==> config.mk <==
export PLATFORM = ihp-sg13g2
export DESIGN_NAME = wb_csr_arbiter
export DESIGN_NICKNAME = d
export VERILOG_FILES = /design/src/rtl/wb_csr_arbiter_pkg.sv /design/src/rtl/wb_csr_arbiter.sv
export SDC_FILE = /design/constraint.sdc
export NUM_CORES = 1
export LEC_CHECK = 0
export BUFFER_PORTS_ARGS = -buffer_cell sg13g2_buf_2
export CAP_MARGIN = 15
export CORE_ASPECT_RATIO = 0.7
export CORE_MARGIN = 20
export CORE_UTILIZATION = 34
export DETAILED_ROUTE_END_ITERATION = 10
export PLACE_DENSITY = 0.85
export SLEW_MARGIN = 20
export SYNTH_ARGS = -nofsm -noshare
export SYNTH_HDL_FRONTEND = slang
export SYNTH_SLANG_ARGS = --single-unit
==> constraint.sdc <==
create_clock -name wb_clk_i -period 3.03 [get_ports wb_clk_i]
set_input_delay 0.606 -clock wb_clk_i [delete_from_list [all_inputs] [get_ports wb_clk_i]]
set_output_delay 0.606 -clock wb_clk_i [all_outputs]
set_load 0.02 [all_outputs]
==> src/rtl/wb_csr_arbiter_pkg.sv <==
`default_nettype none
// ============================================================================
// Module   : wb_csr_arbiter_pkg
// Purpose  : State encodings, defaults and round-robin pick for the CSR arbiter
// Revision : 1.0
// ============================================================================
package wb_csr_arbiter_pkg;

    typedef enum logic [1:0] {
        ST_IDLE = 2'd0,
        ST_GNT0 = 2'd1,
        ST_GNT1 = 2'd2,
        ST_ERR  = 2'd3
    } arb_state_e;

    localparam int unsigned C_DEF_TIMEOUT_CYCLES = 255;
    localparam int unsigned C_DEF_TO_W           = 8;

    // Returns the index of the master to grant; ptr breaks a tie.
    function automatic logic rr_pick(input logic req0, input logic req1, input logic ptr);
        if (req0 && req1) begin
            return ptr;
        end
        return !req0;
    endfunction

endpackage : wb_csr_arbiter_pkg
`default_nettype wire

==> src/rtl/wb_csr_arbiter.sv <==
`default_nettype none
// ============================================================================
// Module   : wb_csr_arbiter
// Purpose  : Two-master round-robin Wishbone classic arbiter with hung-cycle abort
// Revision : 1.0
// ============================================================================
module wb_csr_arbiter
    import wb_csr_arbiter_pkg::*;
#(
    parameter int unsigned TIMEOUT_CYCLES = C_DEF_TIMEOUT_CYCLES,
    parameter int unsigned TO_W           = C_DEF_TO_W
) (
    input  logic        wb_clk_i,
    input  logic        wb_rst_n_i,
    input  logic        m0_cyc_i,
    input  logic        m0_stb_i,
    input  logic        m0_we_i,
    input  logic [3:0]  m0_sel_i,
    input  logic [31:0] m0_adr_i,
    input  logic [31:0] m0_dat_i,
    output logic        m0_ack_o,
    output logic        m0_err_o,
    output logic [31:0] m0_dat_o,
    input  logic        m1_cyc_i,
    input  logic        m1_stb_i,
    input  logic        m1_we_i,
    input  logic [3:0]  m1_sel_i,
    input  logic [31:0] m1_adr_i,
    input  logic [31:0] m1_dat_i,
    output logic        m1_ack_o,
    output logic        m1_err_o,
    output logic [31:0] m1_dat_o,
    output logic        s_cyc_o,
    output logic        s_stb_o,
    output logic        s_we_o,
    output logic [3:0]  s_sel_o,
    output logic [31:0] s_adr_o,
    output logic [31:0] s_dat_o,
    input  logic        s_ack_i,
    input  logic [31:0] s_dat_i
);

    arb_state_e      state_q, state_d;
    logic            err_idx_q, err_idx_d;
    logic            rr_ptr_q, rr_ptr_d;
    logic [TO_W-1:0] to_cnt_q, to_cnt_d;

    logic w_granted, w_gnt_idx, w_sel_cyc, w_sel_stb, w_timeout, w_err_cyc;

    assign w_granted = (state_q == ST_GNT0) || (state_q == ST_GNT1);
    assign w_gnt_idx = (state_q == ST_GNT1);
    assign w_sel_cyc = w_gnt_idx ? m1_cyc_i : m0_cyc_i;
    assign w_sel_stb = w_gnt_idx ? m1_stb_i : m0_stb_i;
    assign w_err_cyc = err_idx_q ? m1_cyc_i : m0_cyc_i;

    // A zero timeout disables the abort path entirely.
    assign w_timeout = (TIMEOUT_CYCLES != 0) && w_granted && w_sel_cyc && w_sel_stb &&
                       !s_ack_i && (to_cnt_q == TO_W'(TIMEOUT_CYCLES));

    // Read data is broadcast; masters qualify it with their own ack.
    assign m0_dat_o = wb_rst_n_i ? s_dat_i : '0;
    assign m1_dat_o = wb_rst_n_i ? s_dat_i : '0;

    always_comb begin
        s_cyc_o  = 1'b0;
        s_stb_o  = 1'b0;
        s_we_o   = 1'b0;
        s_sel_o  = '0;
        s_adr_o  = '0;
        s_dat_o  = '0;
        m0_ack_o = 1'b0;
        m1_ack_o = 1'b0;
        m0_err_o = 1'b0;
        m1_err_o = 1'b0;
        if (w_granted) begin
            s_cyc_o  = w_sel_cyc && !w_timeout;
            s_stb_o  = w_sel_stb && !w_timeout;
            s_we_o   = w_gnt_idx ? m1_we_i  : m0_we_i;
            s_sel_o  = w_gnt_idx ? m1_sel_i : m0_sel_i;
            s_adr_o  = w_gnt_idx ? m1_adr_i : m0_adr_i;
            s_dat_o  = w_gnt_idx ? m1_dat_i : m0_dat_i;
            m0_ack_o = !w_gnt_idx && s_ack_i;
            m1_ack_o = w_gnt_idx && s_ack_i;
            m0_err_o = !w_gnt_idx && w_timeout;
            m1_err_o = w_gnt_idx && w_timeout;
        end
    end

    always_comb begin
        state_d   = state_q;
        err_idx_d = err_idx_q;
        rr_ptr_d  = rr_ptr_q;
        to_cnt_d  = '0;
        case (state_q)
            ST_IDLE: begin
                if (m0_cyc_i || m1_cyc_i) begin
                    state_d = rr_pick(m0_cyc_i, m1_cyc_i, rr_ptr_q) ? ST_GNT1 : ST_GNT0;
                end
            end
            ST_GNT0, ST_GNT1: begin
                if (!w_sel_cyc) begin
                    state_d  = ST_IDLE;
                    rr_ptr_d = !w_gnt_idx;
                end else if (w_timeout) begin
                    state_d   = ST_ERR;
                    err_idx_d = w_gnt_idx;
                    rr_ptr_d  = !w_gnt_idx;
                end else if (w_sel_stb && !s_ack_i) begin
                    to_cnt_d = (to_cnt_q == {TO_W{1'b1}}) ? to_cnt_q : to_cnt_q + 1'b1;
                end
            end
            ST_ERR: begin
                if (!w_err_cyc) begin
                    state_d = ST_IDLE;
                end
            end
            default: state_d = ST_IDLE;
        endcase
    end

    always_ff @(posedge wb_clk_i or negedge wb_rst_n_i) begin
        if (!wb_rst_n_i) begin
            state_q   <= ST_IDLE;
            err_idx_q <= 1'b0;
            rr_ptr_q  <= 1'b0;
            to_cnt_q  <= '0;
        end else begin
            state_q   <= state_d;
            err_idx_q <= err_idx_d;
            rr_ptr_q  <= rr_ptr_d;
            to_cnt_q  <= to_cnt_d;
        end
    end

endmodule : wb_csr_arbiter
`default_nettype wire

### Word-level counts from Yosys, hierarchy flattened

Cells that the tools add are included.

* output and inout port bits: 139
* word-level logic and storage cells: 75
* register bits: 12

* add/subtract/negate cells: 1
* eq/ne operators: 9
* muxes and demuxes: 38
* reductions and logical operators: 23

Operator list (number)
* 32-bit 2-to-1 mux: 5
* 8-bit 2-to-1 mux: 5
* 1-bit 2-to-1 mux: 20
* 1-bit logical AND: 12
* 2-bit 2-to-1 mux: 5
* 8-bit by 1-bit adder with 8-bit output (second input constant): 1
* 8-bit == test (second input constant): 1
* 4-bit 2-to-1 mux: 2
* 2-bit case mux with 3 select lines: 1
* 3-bit AND reduction: 2
* 5-bit != test (second input constant): 1
* 2-bit == test (second input constant): 2
* 1-bit zero test: 4
* 2-bit != test (second input constant): 2
* 3-bit != test (second input constant): 1
* 2-bit by 1-bit == test with 1-bit output (second input constant): 1
* 2-bit zero test: 1
* 1-bit logical OR: 2
* 2-bit by 1-bit != test with 1-bit output (second input constant): 1
* 2-bit AND reduction: 1
* 2-bit OR reduction: 1

### Logic depth before layout (Yosys ltp)

Gate-level depths: netlist of the first run.

* depth in word-level cells: 10
* depth in mapped cells: 7
* mapped depth without buffers: 5

### Worst setup path after synthesis of the first run

No wires, ideal clock.

* path type: in2out
* start point: input port m1_cyc_i
* end point: output port m0_err_o
* data required time: 2.424 ns
* data arrival time: 1.239 ns
* cell stages on the path: 5
* buffers on the path: 1
* setup slack: 1.185 ns
* path through: nor2b_1 a22oi_1 or4_1 buf_2 nor2_1

* longest elaborated chain between the ends: 7

RTL lines
* from (decl): line wb_csr_arbiter.sv:24 `input logic m1_cyc_i,`
* 1-bit 2-to-1 mux: line wb_csr_arbiter.sv:52 `assign w_sel_cyc = w_gnt_idx ? m1_cyc_i : m0_cyc_i;`
* 1-bit logical AND (3 in a row): line wb_csr_arbiter.sv:57 `assign w_timeout = (TIMEOUT_CYCLES != 0) && w_granted && w_sel_cyc && w_sel_stb &&`
* 1-bit logical AND: line wb_csr_arbiter.sv:58 `!s_ack_i && (to_cnt_q == TO_W'(TIMEOUT_CYCLES));`
* 1-bit logical AND: line wb_csr_arbiter.sv:84 `m0_err_o = !w_gnt_idx && w_timeout;`
* 1-bit 2-to-1 mux: line wb_csr_arbiter.sv:75 `if (w_granted) begin`
* to (decl): line wb_csr_arbiter.sv:22 `output logic m0_err_o,`

No other way between the ends.

### Worst setup path after layout of the first run

* start point: register state_q[1]
* end point: output port s_dat_o[8]

* longest elaborated chain between the ends: 3
* elaborated cells between the ends (all ways): 5
* classes of those cells: eq/ne (2); mux (2); reduce/logical (1)

RTL lines
* from (decl): line wb_csr_arbiter.sv:43 `arb_state_e state_q, state_d;`
* from (signal assigned): line wb_csr_arbiter.sv:128 `state_q <= state_d;`
* 2-bit == test or 2-bit by 1-bit == test with 1-bit output (tied branches): line wb_csr_arbiter.sv:50, wb_csr_arbiter.sv:51
* 32-bit 2-to-1 mux or 1-bit logical OR (tied branches): line wb_csr_arbiter.sv:81, wb_csr_arbiter.sv:50
* 32-bit 2-to-1 mux (*): line wb_csr_arbiter.sv:75
* to (decl): line wb_csr_arbiter.sv:38 `output logic [31:0] s_dat_o,`

Mark *: on every way between the ends. The rest lies on a longest branch, timed or not.

==> run summary, run 1 <==
Status = finished clean
RePlAce Congestion = 0.677
WL/cell = 29.0 um
Most common cell after layout, fill and taps aside = buf_2
Worst-skew pair later-pin latency = 0.17 ns
Worst Clk Skew = 0.00105 ns
Crit path to = s_dat_o[8]
Postcts setup bufs = 0
Pins Over Slew Limit = 0
Reg power frac = 0.162
Setup CP Type = reg -> out
Initial core utilization = 0.357
Most frequent cells in the layout = buf_2 (315), a22oi_1 (71), inv_1 (70)
Net Sw Frac = 0.512
Yosys Warn Count = 1
Tightest Pin Transition = 0.299 ns
CTS clk-pin slew, worst paths = 0.04 ns
Final period utilization = 0.768
Row cnt = 20
CTS sink count = 12
Hold path depth = 1
Mapped Cells = 299
Comb power frac = 0.796
Crit path launch type = flip-flop
Pwr per Cell Area = 273 nW/um^2
Diode count = 0
Dominant synthesized flop cell = dfrbpq_1
CP Capture Type = output port
I/O Pins = 316
Tap Cells = 0
Worst EP arrival = 1.72 ns
Synth area leader = a22oi_1
IO buf count = 315
Area growth, synth to finish = 89.1%
DR vias/cell = 5.16
Clk buf depth = 2
Area of the multi-input gates = 1660 sq um
Post-CTS Resized = 0
First-pass detailed-route iteration total = 4
RR Startpoint = state_q[0]
Vias in the first global route = 2,944
Worst R2R End = state_q[1]
Die Height = 119 um
TritonCTS clock tree = done
Hold Path Class = reg -> reg
Total power = 1.56 mW
Die Wd = 153 um
DP Wirelength = 15,900 um
Reg2reg setup slack = 1.55 ns
# setup viols final = 0
WP data required = 2.42 ns
Int Pwr = 761 uW
# fillers = 448
GRT Util Overall = 0.118
Nets = 770
Core ar. = 8490 sq um
Crit path time final = 2.33 ns
Synthesized Nets = 476
Die area = 18,200 sq um
Register area = 588 sq um
Share of the synthesized area in the top cell type = 0.254
R2R cell count = 5
CTS Root Cell = buf_4
H-Tree Depth = 1
Post-route ant nets = 0
Crit Path Max Fanout = 8
Inserted Clock Buffers = 3
Slew headroom = 0.881
Unrepaired setup endpoints after global routing = false
DRT iter0 DRCs = 165
Post-synthesis cell type count = 25
Remaining DRCs = 0
Pleak = 221 nW
Mapped cell area = 3030 sq um
Setup total negative slack = 0 ns
Final Hold Fails = 0
Synth Register Bits = 12
CP startpoint = state_q[1]
Vias = 3,052
Dpl cells = 588
GR Overflow Total = 0
Synth area leaders = a22oi_1 (25%), dfrbpq_1 (19%), inv_1 (13%)
Layout cell share with drive strength beyond 1 = 0.540
First-pass GRT wire length = 23,600 um
Post-CTS Hold Buffers = 0
Clock Power Share = 0.042
Max-fanout violation count = 0
Largest net degree at the start of global routing = 9
Syn_area_per_cell = 10.1 sq um
Maxcap violations = 0
DRT Wirelength = 17,200 um
Sequential area share after synthesis = 0.194
Finished Layout Cells = 591
NetSw = 800 uW
VDD IR max = 4.68 mV
Peak Freq = 0.430 GHz
Initial antenna violation count = 0
## worst max-delay path: stages, from the launching register on
cell and delay [ns]:
dfrbpq_1 0.24, nor2b_1 0.31, buf_1 0.21, buf_1 0.16
buf_1 0.19, buf_1 0.20, a22oi_1 0.10, inv_1 0.05
buf_2 0.10
## cell usage after synthesis, types with 2 or more instances
| cell type | number |
|---|---|
| xor2_1 | 4 |
| inv_1 | 70 |
| buf_2 | 3 |
| dfrbpq_1 | 12 |
| o21ai_1 | 2 |
| a21o_1 | 2 |
| xnor2_1 | 3 |
| nand2b_1 | 4 |
| and2_1 | 37 |
| nor2_1 | 12 |
| nand2_1 | 5 |
| and4_1 | 2 |
| or2_1 | 2 |
| a221oi_1 | 2 |
| nand3_1 | 3 |
| a22oi_1 | 71 |
| buf_1 | 50 |
| nor3_1 | 2 |
| nor2b_1 | 7 |
## final cells by class
type / instances / share of cell area
sequential: 12 / 0.103
clock buffer: 3 / 0.00760
multi-input combinational: 163 / 0.289
timing repair buffer: 343 / 0.534
inverter: 70 / 0.0665
## layer usage
layer,routed length [um],track usage,part of all wire,vias up
Metal5,0,0,0,-
Metal4,669,0,0.039,0
Metal3,7650,0.189,0.45,97
Metal2,8840,0.299,0.52,1413
Metal1,-,-,-,1542
## power by group through the flow
stage	registers [mW]	clock network, mW	logic [mW]
floorplan	0.257	0	0.707
global placement	0.254	0	1.21
detailed placement	0.255	0	1.23
CTS	0.252	0.0678	1.24
global route	0.254	0.0738	1.34
finish	0.253	0.0660	1.24
## logic make-up after synthesis
| family | synth area share |
|---|---|
| flops | 0.194 |
| simple gates | 0.231 |
| compound gates | 0.281 |
| xor+xnor | 0.0336 |
| buf+inv | 0.260 |
## through the flow
stage | hold slack, ns | area (sq um) | setup slack, ns | utilization
after floorplan | 0.278 | 3030 | 1.18 | -
after global placement | 0.301 | 5690 | 0.999 | 0.670
after detailed placement | 0.315 | 5690 | 0.906 | 0.670
after CTS | 0.329 | 5730 | 0.716 | 0.675
after global routing | 0.349 | 5730 | 0.519 | 0.675
final | 0.329 | 5730 | 0.703 | 0.675
## flip-flops by register name, summed over array words and instances (netlist names)
name       cells
rr_ptr_q       1
to_cnt_q       8
err_idx_q      1
state_q        2
## worst min-delay path by stage
stage,slack (ns),to,startpoint
after floorplan,0.28,to_cnt_q[0],to_cnt_q[0]
after global placement,0.30,to_cnt_q[0],to_cnt_q[0]
after detailed placement,0.32,to_cnt_q[0],to_cnt_q[0]
after CTS,0.33,to_cnt_q[0],to_cnt_q[0]
after global routing,0.35,to_cnt_q[0],to_cnt_q[0]
final,0.33,to_cnt_q[0],to_cnt_q[0]
Power figures use the tool's default switching activity.
==> inputs of run 2 (changes only) <==
- CORE_UTILIZATION: 34 -> 31
- PLACE_DENSITY: 0.85 -> 0.78
- clock period: 3.03 -> 2.36 ns (I/O delays scaled with it)
==> run 2 against run 1 <==
Combinational power up 31%. Core utilization down 5.9 points. Die area up 6.7%. Largest power group unchanged. Highest routed layer is now Metal5.
==> run summary, run 2 (synthesis results as in run 1) <==
Most common cell after layout, fill and taps aside = buf_2
Clk buf depth = 2
DRT Wirelength = 17,600 um
Status = finished clean
CP dominant cell by count = buf_1
IO buf count = 315
Die area = 19,400 sq um
Area growth, synth to finish = 89.6%
Unrepaired setup endpoints after global routing = false
CTS Root Cell = buf_4
Diode count = 0
Most frequent cells in the layout = buf_2 (315), a22oi_1 (71), inv_1 (70)
RePlAce Congestion = 0.605
CP cell instances = nor2b_1 > buf_1 > buf_1 > buf_1 > a22oi_1 > inv_1 > buf_2
Post-CTS Hold Buffers = 0
Peak Freq = 0.489 GHz
Slew headroom = 0.868
Largest net degree at the start of global routing = 9
GRT Util Overall = 0.111
CTS sink count = 12
Crit path launch type = flip-flop
Max reg flops = 8
GR Overflow Total = 0
Worst-skew pair later-pin latency = 0.17 ns
Initial antenna violation count = 0
DRT iter0 DRCs = 128
CTS clk-pin slew, worst paths = 0.04 ns
First-pass GRT wire length = 23,500 um
Core ar. = 9340 sq um
RR Startpoint = state_q[1]
Most flop-heavy register = to_cnt_q
Worst path max stage delay = 0.29 ns
H-Tree Depth = 1
Pleak = 262 nW
Hold Path Class = reg -> reg
Hold path depth = 1
Worst EP arrival = 1.57 ns
Row cnt = 21
I/O Pins = 316
Die Wd = 158 um
DR vias/cell = 4.98
Postcts setup bufs = 0
Crit path depth = 7
Crit path time final = 2.05 ns
TritonCTS clock tree = done
Setup CP Type = reg -> out
Tap Cells = 0
Hold Slack = 0.321 ns
Inserted Clock Buffers = 3
Vias in the first global route = 2,838
Setup total negative slack = 0 ns
Initial core utilization = 0.325
Tightest Pin Transition = 0.330 ns
WL/cell = 29.7 um
Slowest cell on crit path = nor2b_1
Pins Over Slew Limit = 0
Bufs and invs on worst path = 5
WP data required = 1.89 ns
Pwr per Cell Area = 354 nW/um^2
Worst Clk Skew = 0.00481 ns
Nets = 772
Top Registers = to_cnt_q x8, state_q x2
CP Capture Type = output port
Maxcap violations = 0
Total power = 2.04 mW
First-pass detailed-route iteration total = 4
Critical path's top delay family = buffers and inverters
Vias = 2,953
# setup viols final = 0
Die Height = 123 um
Worst min-delay path startpoint = to_cnt_q[0]
R2R cell count = 4
Crit Path Max Fanout = 8
Final Hold Fails = 0
DP Wirelength = 16,100 um
Max-fanout violation count = 0
CP startpoint = state_q[1]
VDD IR max = 12.6 mV
Post-CTS Resized = 0
Layout cell share with drive strength beyond 1 = 0.538
Final period utilization = 0.867
Post-route ant nets = 0
Remaining DRCs = 0
[run 2: worst paths after layout]
path,to,slack (ns)
max reg2reg,state_q[1],0.96
min in group asynchronous,to_cnt_q[6],0.65
min reg2reg,to_cnt_q[0],0.32
max,s_adr_o[18],0.31
max in group asynchronous,state_q[1],1.44
min,to_cnt_q[0],0.32
[run 2: area by class of cell]
class | instances | area [sq um]
fillers | 563 | 3590
multi-input cells | 163 | 1660
repair buffers | 345 | 3080
clock buffers | 3 | 43.5
inverters | 70 | 381
flip-flops and latches | 12 | 588
[run 2: routing by layer]
layer | track usage | up-vias | part of all wire | wire [um]
Metal1 | - | 1549 | - | -
Metal2 | 0.292 | 1332 | 0.57 | 10000
Metal3 | 0.163 | 68 | 0.41 | 7240
Metal4 | 0.00228 | 4 | 0.018 | 319
Metal5 | 0 | - | 0.00057 | 10
[run 2: power by group]
group	switching (mW)	total (mW)	internal (mW)
Clock	0.0443	0.0913	0.0468
Sequential	0.0172	0.326	0.309
Combinational	0.993	1.62	0.625
[run 2: stage by stage]
step	area [sq um]	worst slack, ns	instances	util
after floorplan	3030	0.783	299	-
after global placement	5700	0.585	590	0.611
after detailed placement	5700	0.514	590	0.611
after CTS	5740	0.317	593	0.615
after global routing	5740	0.156	593	0.615
final	5740	0.315	593	0.615
==> inputs of run 3 (changes only) <==
- CORE_UTILIZATION: 31 -> 34
- PLACE_DENSITY: 0.78 -> 0.85
- clock period: 2.36 -> 2.4 ns (I/O delays scaled with it)
==> run 3 against run 2 <==
Combinational power shrank 2%. Global-route usage up 1.0 points. Clock-buffer cell count stayed put. Register-to-register slack better by 0.06 ns.
==> run summary, run 3 (synthesis results as in run 1) <==
Postcts setup bufs = 0
Vias in the first global route = 2,999
TritonCTS clock tree = done
Finished Layout Cells = 594
Final Hold Fails = 0
Die area = 18,200 sq um
Initial antenna violation count = 0
# fillers = 485
Vias = 3,002
Crit Path Max Fanout = 8
Max reg flops = 8
Setup total negative slack = 0 ns
Most flop-heavy register = to_cnt_q
CTS sink count = 12
DP Wirelength = 16,200 um
Row cnt = 20
Pins Over Slew Limit = 0
Net Sw Frac = 0.513
Nets = 773
Slew headroom = 0.872
RR Startpoint = state_q[0]
Hold Slack = 0.317 ns
DRT iter0 DRCs = 122
Initial core utilization = 0.357
Worst-skew pair later-pin latency = 0.17 ns
Area growth, synth to finish = 89.9%
Reg2reg setup slack = 1.02 ns
CP startpoint = state_q[0]
Crit path launch type = flip-flop
I/O Pins = 316
Die Wd = 153 um
R2R cell count = 6
Worst EP arrival = 1.57 ns
H-Tree Depth = 1
WP data required = 1.92 ns
Unrepaired setup endpoints after global routing = false
GRT Util Overall = 0.122
RePlAce Congestion = 0.662
VDD IR max = 7.81 mV
Crit path to = s_adr_o[20]
Layout cell share with drive strength beyond 1 = 0.540
Post-CTS Resized = 0
WL/cell = 29.4 um
GR Overflow Total = 0
First-pass detailed-route iteration total = 4
CTS Root Cell = buf_4
Maxcap violations = 0
Setup CP Type = reg -> out
Clk buf depth = 2
DRT Wirelength = 17,500 um
IO buf count = 315
# setup viols final = 0
Worst R2R End = rr_ptr_q
CP Capture Type = output port
Reg power frac = 0.161
Status = finished clean
Most common cell after layout, fill and taps aside = buf_2
Post-route ant nets = 0
Remaining DRCs = 0
Tap Cells = 0
CTS clk-pin slew, worst paths = 0.04 ns
Int Pwr = 966 uW
Tightest Pin Transition = 0.320 ns
Pleak = 212 nW
Die Height = 119 um
Worst Clk Skew = 0.00107 ns
First-pass GRT wire length = 24,200 um
Hold Path Class = reg -> reg
Crit path time final = 2.05 ns
Largest net degree at the start of global routing = 9
Most frequent cells in the layout = buf_2 (317), a22oi_1 (71), inv_1 (70)
Dpl cells = 591
Peak Freq = 0.489 GHz
Diode count = 0
Clock Power Share = 0.042
Inserted Clock Buffers = 3
DR vias/cell = 5.05
Comb power frac = 0.798
Final period utilization = 0.853
Total power = 1.98 mW
Post-CTS Hold Buffers = 0
Top Registers = to_cnt_q x8, state_q x2
Max-fanout violation count = 0
Core ar. = 8490 sq um
Pwr per Cell Area = 345 nW/um^2
NetSw = 1.02 mW
[run 3: layer usage]
layer,GRT usage,wire (um)
Metal3,0.189,7630
Metal4,0,762
Metal2,0.315,9080
Metal5,0,0
[run 3: worst min path at each step]
stage / depth (start not counted) / from / endpoint
after global routing: 1 / to_cnt_q[0] / to_cnt_q[0]
after CTS: 1 / to_cnt_q[0] / to_cnt_q[0]
after detailed placement: 1 / to_cnt_q[0] / to_cnt_q[0]
after floorplan: 1 / to_cnt_q[0] / to_cnt_q[0]
final: 1 / to_cnt_q[0] / to_cnt_q[0]
after global placement: 1 / to_cnt_q[0] / to_cnt_q[0]
[run 3: area by class of cell]
| cell class | count | area, sq um | area share |
|---|---|---|---|
| timing repair buffer | 346 | 3090 | 0.536 |
| multi-input combinational | 163 | 1660 | 0.288 |
| sequential | 12 | 588 | 0.102 |
| inverter | 70 | 381 | 0.0662 |
| clock buffer | 3 | 43.5 | 0.00757 |
[run 3: critical path, cell delays in order (launching register included)]
cell and delay (ns):
dfrbpq_1 0.18, buf_1 0.13, nor2b_1 0.25, buf_1 0.22
buf_1 0.19, buf_1 0.20, a22oi_1 0.09, inv_1 0.05
buf_2 0.10
[run 3: through the flow]
step	setup WS [ns]	cell area [sq um]	utilization
2_1_floorplan	0.807	3030	-
3_3_place_gp	0.614	5710	0.673
3_5_place_dp	0.567	5710	0.673
4_1_cts	0.380	5760	0.678
5_1_grt	0.234	5760	0.678
6_report	0.353	5760	0.678
[run 3: power by group through the flow]
stage | sequential (mW) | clock (mW) | combinational, mW
floorplan | 0.324 | 0 | 0.892
global placement | 0.321 | 0 | 1.54
detailed placement | 0.322 | 0 | 1.57
CTS | 0.318 | 0.0854 | 1.57
global route | 0.320 | 0.0927 | 1.70
finish | 0.318 | 0.0828 | 1.58
